--- src/rtl/wb_regfile.sv ---
// Write-back stage: commits MEM/WB results to a 32 x 8-bit register file and
// maintains the return-address stack, with write-through bypass on both read ports.
module wb_regfile #(
  parameter int         NUM_REGS  = 32,
  parameter int         RAS_DEPTH = 8,
  parameter logic [5:0] OPC_CALL  = 6'h30,
  parameter logic [5:0] OPC_RET   = 6'h31
) (
  input  logic        clock,
  input  logic        nreset,
  input  logic [7:0]  data_top_in,
  input  logic [7:0]  data_bot_in,
  input  logic [31:0] instruction_in,
  input  logic [1:0]  reg_file_wen_in,
  input  logic [13:0] ret_addr_in,
  input  logic [4:0]  rd_addr_a,
  input  logic [4:0]  rd_addr_b,
  output logic [7:0]  rd_data_a,
  output logic [7:0]  rd_data_b,
  output logic [13:0] ras_top,
  output logic        ras_empty,
  output logic        ras_full,
  output logic        ras_overflow,
  output logic        ras_underflow
);

  localparam int AW = 5;
  localparam int SW = $clog2(RAS_DEPTH);
  localparam logic [SW:0] DEPTH_CNT = (SW+1)'(RAS_DEPTH);

  logic [7:0]    regs    [NUM_REGS];
  logic [13:0]   ras_mem [RAS_DEPTH];
  logic [SW:0]   ras_count;
  logic [SW-1:0] top_idx;

  logic [5:0]    opcode;
  logic [AW-1:0] rd_top;
  logic [AW-1:0] rd_bot;
  logic          wr_top;
  logic          wr_bot;
  logic          is_call;
  logic          is_ret;
  logic          unused_instr_bits;

  assign opcode            = instruction_in[31:26];
  assign rd_top            = instruction_in[20:16];
  assign rd_bot            = rd_top + AW'(1);
  assign unused_instr_bits = ^{instruction_in[25:21], instruction_in[15:0]};

  // Writes aimed at register 0 are dropped here, so bypass and storage agree.
  assign wr_top  = reg_file_wen_in[1] && (rd_top != '0);
  assign wr_bot  = reg_file_wen_in[0] && (rd_bot != '0);
  assign is_call = (opcode == OPC_CALL);
  assign is_ret  = (opcode == OPC_RET);

  always_ff @(posedge clock or negedge nreset) begin
    if (!nreset) begin
      for (int i = 0; i < NUM_REGS; i++) regs[i] <= '0;
    end else begin
      if (wr_top) regs[rd_top] <= data_top_in;
      if (wr_bot) regs[rd_bot] <= data_bot_in;
    end
  end

  always_comb begin
    rd_data_a = regs[rd_addr_a];
    if (rd_addr_a == '0)                           rd_data_a = '0;
    else if (wr_top && (rd_addr_a == rd_top))      rd_data_a = data_top_in;
    else if (wr_bot && (rd_addr_a == rd_bot))      rd_data_a = data_bot_in;
  end

  always_comb begin
    rd_data_b = regs[rd_addr_b];
    if (rd_addr_b == '0)                           rd_data_b = '0;
    else if (wr_top && (rd_addr_b == rd_top))      rd_data_b = data_top_in;
    else if (wr_bot && (rd_addr_b == rd_bot))      rd_data_b = data_bot_in;
  end

  assign ras_empty = (ras_count == '0);
  assign ras_full  = (ras_count == DEPTH_CNT);

  // A full stack has count[SW-1:0] == 0, so the wrapped decrement still lands on the last slot.
  assign top_idx = ras_count[SW-1:0] - SW'(1);
  assign ras_top = ras_empty ? '0 : ras_mem[top_idx];

  always_ff @(posedge clock or negedge nreset) begin
    if (!nreset) begin
      for (int i = 0; i < RAS_DEPTH; i++) ras_mem[i] <= '0;
      ras_count     <= '0;
      ras_overflow  <= 1'b0;
      ras_underflow <= 1'b0;
    end else if (is_call) begin
      if (!ras_full) begin
        ras_mem[ras_count[SW-1:0]] <= ret_addr_in;
        ras_count                  <= ras_count + (SW+1)'(1);
      end else begin
        ras_overflow <= 1'b1;
      end
    end else if (is_ret) begin
      if (!ras_empty) ras_count     <= ras_count - (SW+1)'(1);
      else            ras_underflow <= 1'b1;
    end
  end

endmodule

--- config.mk ---
export PLATFORM = asap7
export DESIGN_NAME = wb_regfile
export DESIGN_NICKNAME = d
export VERILOG_FILES = /design/src/rtl/wb_regfile.sv
export SDC_FILE = /design/constraint.sdc
export NUM_CORES = 1
export LEC_CHECK = 0
export ABC_CLOCK_PERIOD_IN_PS = 250
export BUFFER_PORTS_ARGS = -buffer_cell BUFx2_ASAP7_75t_R
export CORE_UTILIZATION = 55
export CORNER = BC
export DETAILED_ROUTE_END_ITERATION = 6
export PLACE_DENSITY = 0.74
export SYNTH_ARGS = -nofsm -noshare
export SYNTH_HDL_FRONTEND = slang
export SYNTH_SLANG_ARGS = --single-unit
--- constraint.sdc ---
# times in ps, capacitances in fF
create_clock -name clock -period 250 [get_ports clock]
set_clock_uncertainty 10 [all_clocks]
set_input_delay 12.5 -clock clock [delete_from_list [all_inputs] [get_ports clock]]
set_output_delay 12.5 -clock clock [all_outputs]
set_load 2 [all_outputs]
==> results.ini, run 1 <==
[critical_path]
slowest_delay_ps=55
cp-start-kind=flop
r2r-end=ras_mem[39]
crit_start=regs[177]
crit_fanout=3
reg2reg_from=ras_count[2]
rr_worst_depth=7
crit_path_end=rd_data_b[1]
worst_path_max_delay_cell=DFFASRHQNx1
critical_path_class=reg2out
crit_top_cell=OR3x1
r2r_slack_ps=3
cp_cell_sequence=NAND2x1, OA211x2, OR3x1, AND3x1, OR3x1, AND5x1, AO221x1, BUFx3
cp-end-kind=output port
arrival_ps=288
required_ps=228

[timing]
drv_slew=0
fmax_ghz=3.22
rsz0062_at_grt=true
tightest_slew_ps=220
post-route-min-period_ps=310
worst_slack_ps=-60.4
relSlewSlack_pct=31.4
setup-violations-final=31
fin_crit_sh_pct=124
hold_viol_final=0

[power]
p_leak_nw=227
total_power_mw=8.99
ir_drop_uv=10100
p_per_area_nw_per_um2=21300

[layout]
nNetsFinal=3403
fillers=3247
drive_gt1_share_pct=34.2
antenna_cells=0
synthToLayoutAreaGrowth_pct=18.4
final_cell_mix=366 x DFFASRHQNx1, 366 x TIEHIx1, 358 x NOR2x1
final_core_util_pct=66.1

[clock_network]
numCtsBuffers=21
clk_pin_slew_ps=21
htreeDepth=1
clk_latency_ps=73
cts_root_buf=BUFx8
numClockSinks=366
cts.path.max_buffers=3
cts_tree=done

[detailed_routing]
ant_nets=0
via_count=31743
route.detailed.drc=1
vias_per_cell=8.88
drtPass1Iterations=7
routed_wl_um=11800
wl_per_cell_um=3.31
drt_iter0_drc=1789

[outcome]
status=finished, violations left
violations=design-rule violations, negative setup slack

[synth]
syn_area_um2=356
synthDistinctLibCells=45
yosysWarnings=1
synth-seq-cells=366
netlist_instances=2596
synth_flop_cell=DFFASRHQNx1
avgSynthCellArea_um2=0.137
synthArstFlopShare_pct=100
ys_seq_area_share_pct=39.0

[grt]
globalRouteOverflowTotal=0
grt_max_degree=56
grt_pass1_vias=27033
grt_pass1_wl_um=16800
groute.usage.overall_pct=18.0

[placement]
gp_congestion=0.673
port_buffers=88
hpwlAfterDp_um=7730

[floorplan]
num_io_pins=110
dieWidth_um=27.4
num_rows=93
initial_core_util_pct=55.9
core_um2=637
die_h_um=27.4
fp.dieArea_um2=753

[min_path]
hold_class=in2reg

[run]
cap_violations=0

## final cells by class
class                      count  area [um^2]  area share, %
clock inverter                 8         1.01          0.239
multi-input combinational   1829          192           45.5
inverter                     161         7.26           1.72
clock buffer                  30         7.64           1.81
timing repair buffer         582         52.2           12.4
tie                          366         16.0           3.80
sequential                   366          139           32.9
tap                          233         6.79           1.61
## critical path: cells and delay by family, from the launching register on
family	cells	cell delay, ps
buf+inv	1	18
compound gates	2	56
flops	1	55
simple gates	5	81
## sequential cells by signal, indices dropped and copies added, names as in the netlist
signal and cells:
regs 248, ras_underflow 1, ras_overflow 1, ras_count 4, ras_mem 112
## worst min path at each step
stage / from / endpoint / slack (ps) / depth (start not counted)
finish: data_bot_in[4] / regs[164] / 6 / 5
detailed placement: nreset / ras_mem[54] / 9 / 1
global placement: nreset / ras_mem[40] / 9 / 1
global route: data_bot_in[3] / regs[163] / 4 / 6
floorplan: nreset / ras_count[0] / -14 / 0
CTS: data_bot_in[4] / regs[164] / 0.3 / 5
## cells by family (layout without fill, tap and decap cells)
| logic type | after synthesis | count (layout) | share of synthesized area (%) |
|---|---|---|---|
| other | 1 | 366 | 0.0123 |
| AOI/OAI and AO/OA | 892 | 892 | 29.6 |
| buffers and inverters | 401 | 781 | 7.49 |
| and+or+nand+nor | 915 | 916 | 22.9 |
| DFF | 366 | 366 | 39.0 |
| xor gates and xnor gates | 21 | 21 | 0.954 |
## cells in the mapped netlist (8+ instances only)
cell type | instances | area share (%)
DFFASRHQNx1 | 366 | 39
NOR2x1 | 358 | 8.8
AO21x1 | 261 | 6.4
AO221x1 | 244 | 10
NAND2x1 | 199 | 4.9
OA211x2 | 178 | 5.8
BUFx2 | 174 | 3.6
INVx1 | 156 | 1.9
AND2x2 | 141 | 3.5
OA21x2 | 95 | 2.7
AND3x1 | 75 | 1.8
OR3x1 | 63 | 1.5
BUFx3 | 50 | 1.2
AO32x1 | 27 | 0.88
OR2x2 | 24 | 0.59
OA222x2 | 23 | 1.1
AND4x1 | 16 | 0.46
AOI211x1 | 14 | 0.69
AOI22x1 | 14 | 0.57
OR4x1 | 14 | 0.40
XNOR2x2 | 14 | 0.63
BUFx6f | 11 | 0.45
AOI21x1 | 8 | 0.26
OAI21x1 | 8 | 0.26
## where the power goes
group	switching [mW]	total (mW)	internal, mW
clock	0.836	1.71	0.876
sequential	0.565	3.33	2.77
combinational	1.78	3.94	2.16
total	3.19	8.99	5.80
## what timing repair did
item,in CTS,in global routing
setup buffers,51,19
setup endpoints to repair,32,33
pin swaps,71,20
hold buffers,175,0
endpoints found under the hold margin,708,0
gates cloned,6,0
gates resized for setup,92,9
## through the flow
step / hold WS, ps / cell area (um^2) / setup WS, ps / std cells / setup TNS, ps
final: 5.58 / 421 / -60.4 / 3575 / -1281
after global routing: 3.57 / 421 / -63.7 / 3575 / -1352
after CTS: 0.275 / 420 / -62.2 / 3558 / -1198
after detailed placement: 9.32 / 390 / -6.48 / 3288 / -26.9
after global placement: 8.79 / 390 / -7.40 / 3288 / -26.6
after floorplan: -14.4 / 372 / 35.0 / 2961 / 0
## layer usage
layer	up-vias	global-route usage (%)	wire (um)	part of all wire, %
M7	-	0.0663	4	0.034
M2	16756	42.4	3260	28
M5	13	3.03	385	3.3
M3	4086	35.5	5510	47
M1	10461	-	-	-
M6	2	0.172	17	0.14
M4	425	7.66	2650	22
Note: power is estimated with default switching activity, not from simulation.
==> run 2, diff against run 1 <==
Settings changed: GPL_TIMING_DRIVEN set to 0, PLACE_DENSITY 0.74 to not set, PLACE_DENSITY_LB_ADDON set to 0.15.
==> run 2 against run 1 <==
Net effect:
- the flow finishes with violations (negative setup slack)
- critical path depth unchanged
- final cell count about the same
- design area down 0.59%
- register-to-register slack worse by 4 ps
- core utilization down 0.39 points
- first-iteration DRC count down 15%
- via count up 7.6%
- clock power about the same
- combinational power down 3%
- worst setup slack worse by 12 ps
- critical path type unchanged
- largest cell class unchanged
- largest power group unchanged
==> results.ini, run 2 (same netlist as run 1, synthesis figures left out) <==
[outcome]
status=finished, violations left
violations=negative setup slack

[timing]
relSlewSlack_pct=1.87  ; -30 points
fmax_ghz=3.10  ; -3.8%
worst_slack_ps=-72.6  ; -12.3 ps
post-route-min-period_ps=323  ; +12.3 ps
finalSetupTns_ps=-2761  ; -1481 ps
whs_ps=4.05  ; -1.53 ps
rsz0062_at_grt=true
fin_crit_sh_pct=129  ; +4.9 points
setup-violations-final=94  ; +200%
drv_slew=0  ; unchanged
hold_viol_final=0  ; unchanged
tightest_slew_ps=314  ; +94.4 ps

[critical_path]
crit_fanout=3  ; unchanged
critical_path_class=reg2out
cp_cell_sequence=NAND2x1, OA211x2, OA33x2, AND3x1, OR4x1, OA211x2, AO21x1, BUFx3
worst_path_max_delay_cell=DFFASRHQNx1
rr_worst_depth=10  ; +3
required_ps=228  ; about the same
crit_top_cell=OA211x2
cp-start-kind=flop
cp-end-kind=output port
arrival_ps=300  ; +12 ps
slowest_delay_ps=52  ; -3 ps

[layout]
final_cell_mix=385 x BUFx2, 366 x DFFASRHQNx1, 366 x TIEHIx1
final_common_cell=BUFx2
synthToLayoutAreaGrowth_pct=17.7
largest_reg_flops=248  ; unchanged
drive_gt1_share_pct=34.4  ; +0.13 points
reg_top3=regs x248, ras_mem x112, ras_count x4
largest-register=regs
fillers=3312  ; +2.0%
nNetsFinal=3406  ; +0.088%
antenna_cells=0  ; unchanged

[clock_network]
clk_latency_ps=76  ; +3 ps
clk_pin_slew_ps=15  ; -6 ps
cts.path.max_buffers=3  ; unchanged
cts_root_buf=BUFx8
numCtsBuffers=20  ; -4.8%
numClockSinks=366  ; unchanged
cts_tree=done
htreeDepth=1  ; unchanged

[floorplan]
core_um2=637  ; unchanged
fp.dieArea_um2=753  ; unchanged
initial_core_util_pct=55.9  ; unchanged
die_h_um=27.4  ; unchanged
num_rows=93  ; unchanged
num_io_pins=110  ; unchanged
dieWidth_um=27.4  ; unchanged

[placement]
place_ws_ps=-19.4  ; -12.9 ps
gp_congestion=0.836  ; +24%
port_buffers=83  ; -5.7%
hpwlAfterDp_um=9950  ; +29%

[grt]
m2_usage_pct=46.1  ; +3.7 points
grt_pass1_vias=27971  ; +3.5%
grt_pass1_wl_um=19100  ; +14%
globalRouteOverflowTotal=0  ; unchanged
grt_busiest_layer=M2
m4_usage_pct=16.7  ; +9.1 points
grt_max_degree=118  ; +110%
m3_usage_pct=37.4  ; +1.9 points
groute.usage.overall_pct=21.5  ; +3.4 points

[detailed_routing]
ant_nets=0  ; unchanged
wl_per_cell_um=3.96  ; +20%
routed_wl_um=14200  ; +20%
via_count=34166  ; +7.6%
route.detailed.drc=0  ; -1
drt_iter0_drc=1519  ; -15%
vias_per_cell=9.55  ; +7.6%
drtPass1Iterations=5  ; -2

[power]
power_frac_clock_pct=18.9  ; -0.2 points
p_leak_nw=224  ; -1.3%
intPower_mw=5.67  ; -2.2%
p_per_area_nw_per_um2=21400  ; about the same
seq_power_share_pct=38.2  ; +1.1 points
p_comb_share_pct=42.9  ; -0.9 points
ir_drop_uv=7920  ; -21%
p_switching_mw=3.27  ; +2.7%
swShare_pct=36.6  ; +1.1 points

[min_path]
hold_class=in2async

[run]
cap_violations=0  ; unchanged

==> run 2: metrics by stage <==
stage          area (um^2)  util [%]  power [mW]  cells
6_report               419      65.7        8.94   3577
3_3_place_gp           385      60.4        6.68   3277
4_1_cts                415      65.2        8.71   3544
2_1_floorplan          372         -        5.88   2961
3_5_place_dp           386      60.6        6.67   3280
5_1_grt                419      65.7        9.07   3577
==> run 2: area by class of cell <==
class                      count  area [um^2]  share of cell area (%)
tap                          233         6.79                    1.62
clock buffer                  31         7.63                    1.82
sequential                   366          139                    33.1
inverter                     161         7.23                    1.73
buffer                       238         20.9                    4.98
tie                          366         16.0                    3.82
clock inverter                 5         1.25                   0.299
timing repair buffer         348         28.8                    6.87
multi-input combinational   1829          192                    45.7
==> run 2: path summary, 6_finish.rpt <==
| check | endpoint | slack (ps) | from |
|---|---|---|---|
| worst max register to register | ras_mem[93] | -0.6 | ras_count[1] |
| max in group asynchronous | regs[22] | -31 | nreset |
| worst min register to register | ras_mem[87] | 38 | ras_mem[87] |
| min in group clock | regs[96] | 6 | instruction_in[17] |
| worst max-delay path | rd_data_b[3] | -73 | regs[11] |
| worst min-delay path | ras_mem[88] | 4 | nreset |
==> run 2: critical path: cells and delay by family, from the launching register on <==
family / cells / cell delay (ps)
AOI/OAI and AO/OA: 4 / 103
DFF: 1 / 52
and+or+nand+nor: 3 / 49
buffers and inverters: 1 / 17
==> run 2: repair_timing <==
action | 4_1_cts | 5_1_grt
resized for setup | 109 | 17
gates cloned | 5 | 3
setup endpoints to repair | 34 | 133
hold endpoints to repair | 621 | 43
setup buffers | 48 | 30
pin swaps | 60 | 32
hold buffers | 177 | 3
==> run 2: power groups by stage <==
stage	clock network [mW]	registers, mW	logic [mW]
6_report	1.69	3.42	3.84
3_3_place_gp	0	3.50	3.18
2_1_floorplan	0	3.29	2.59
5_1_grt	1.75	3.43	3.89
4_1_cts	1.69	3.39	3.64
3_5_place_dp	0	3.44	3.23
==> run 2: layer usage <==
metal  vias to the layer above  wire length, um
M1                       10467                -
M2                       17564             3690
M3                        4949             5830
M4                         949             3570
M5                         227              784
M6                          10              281
M7                           -                9
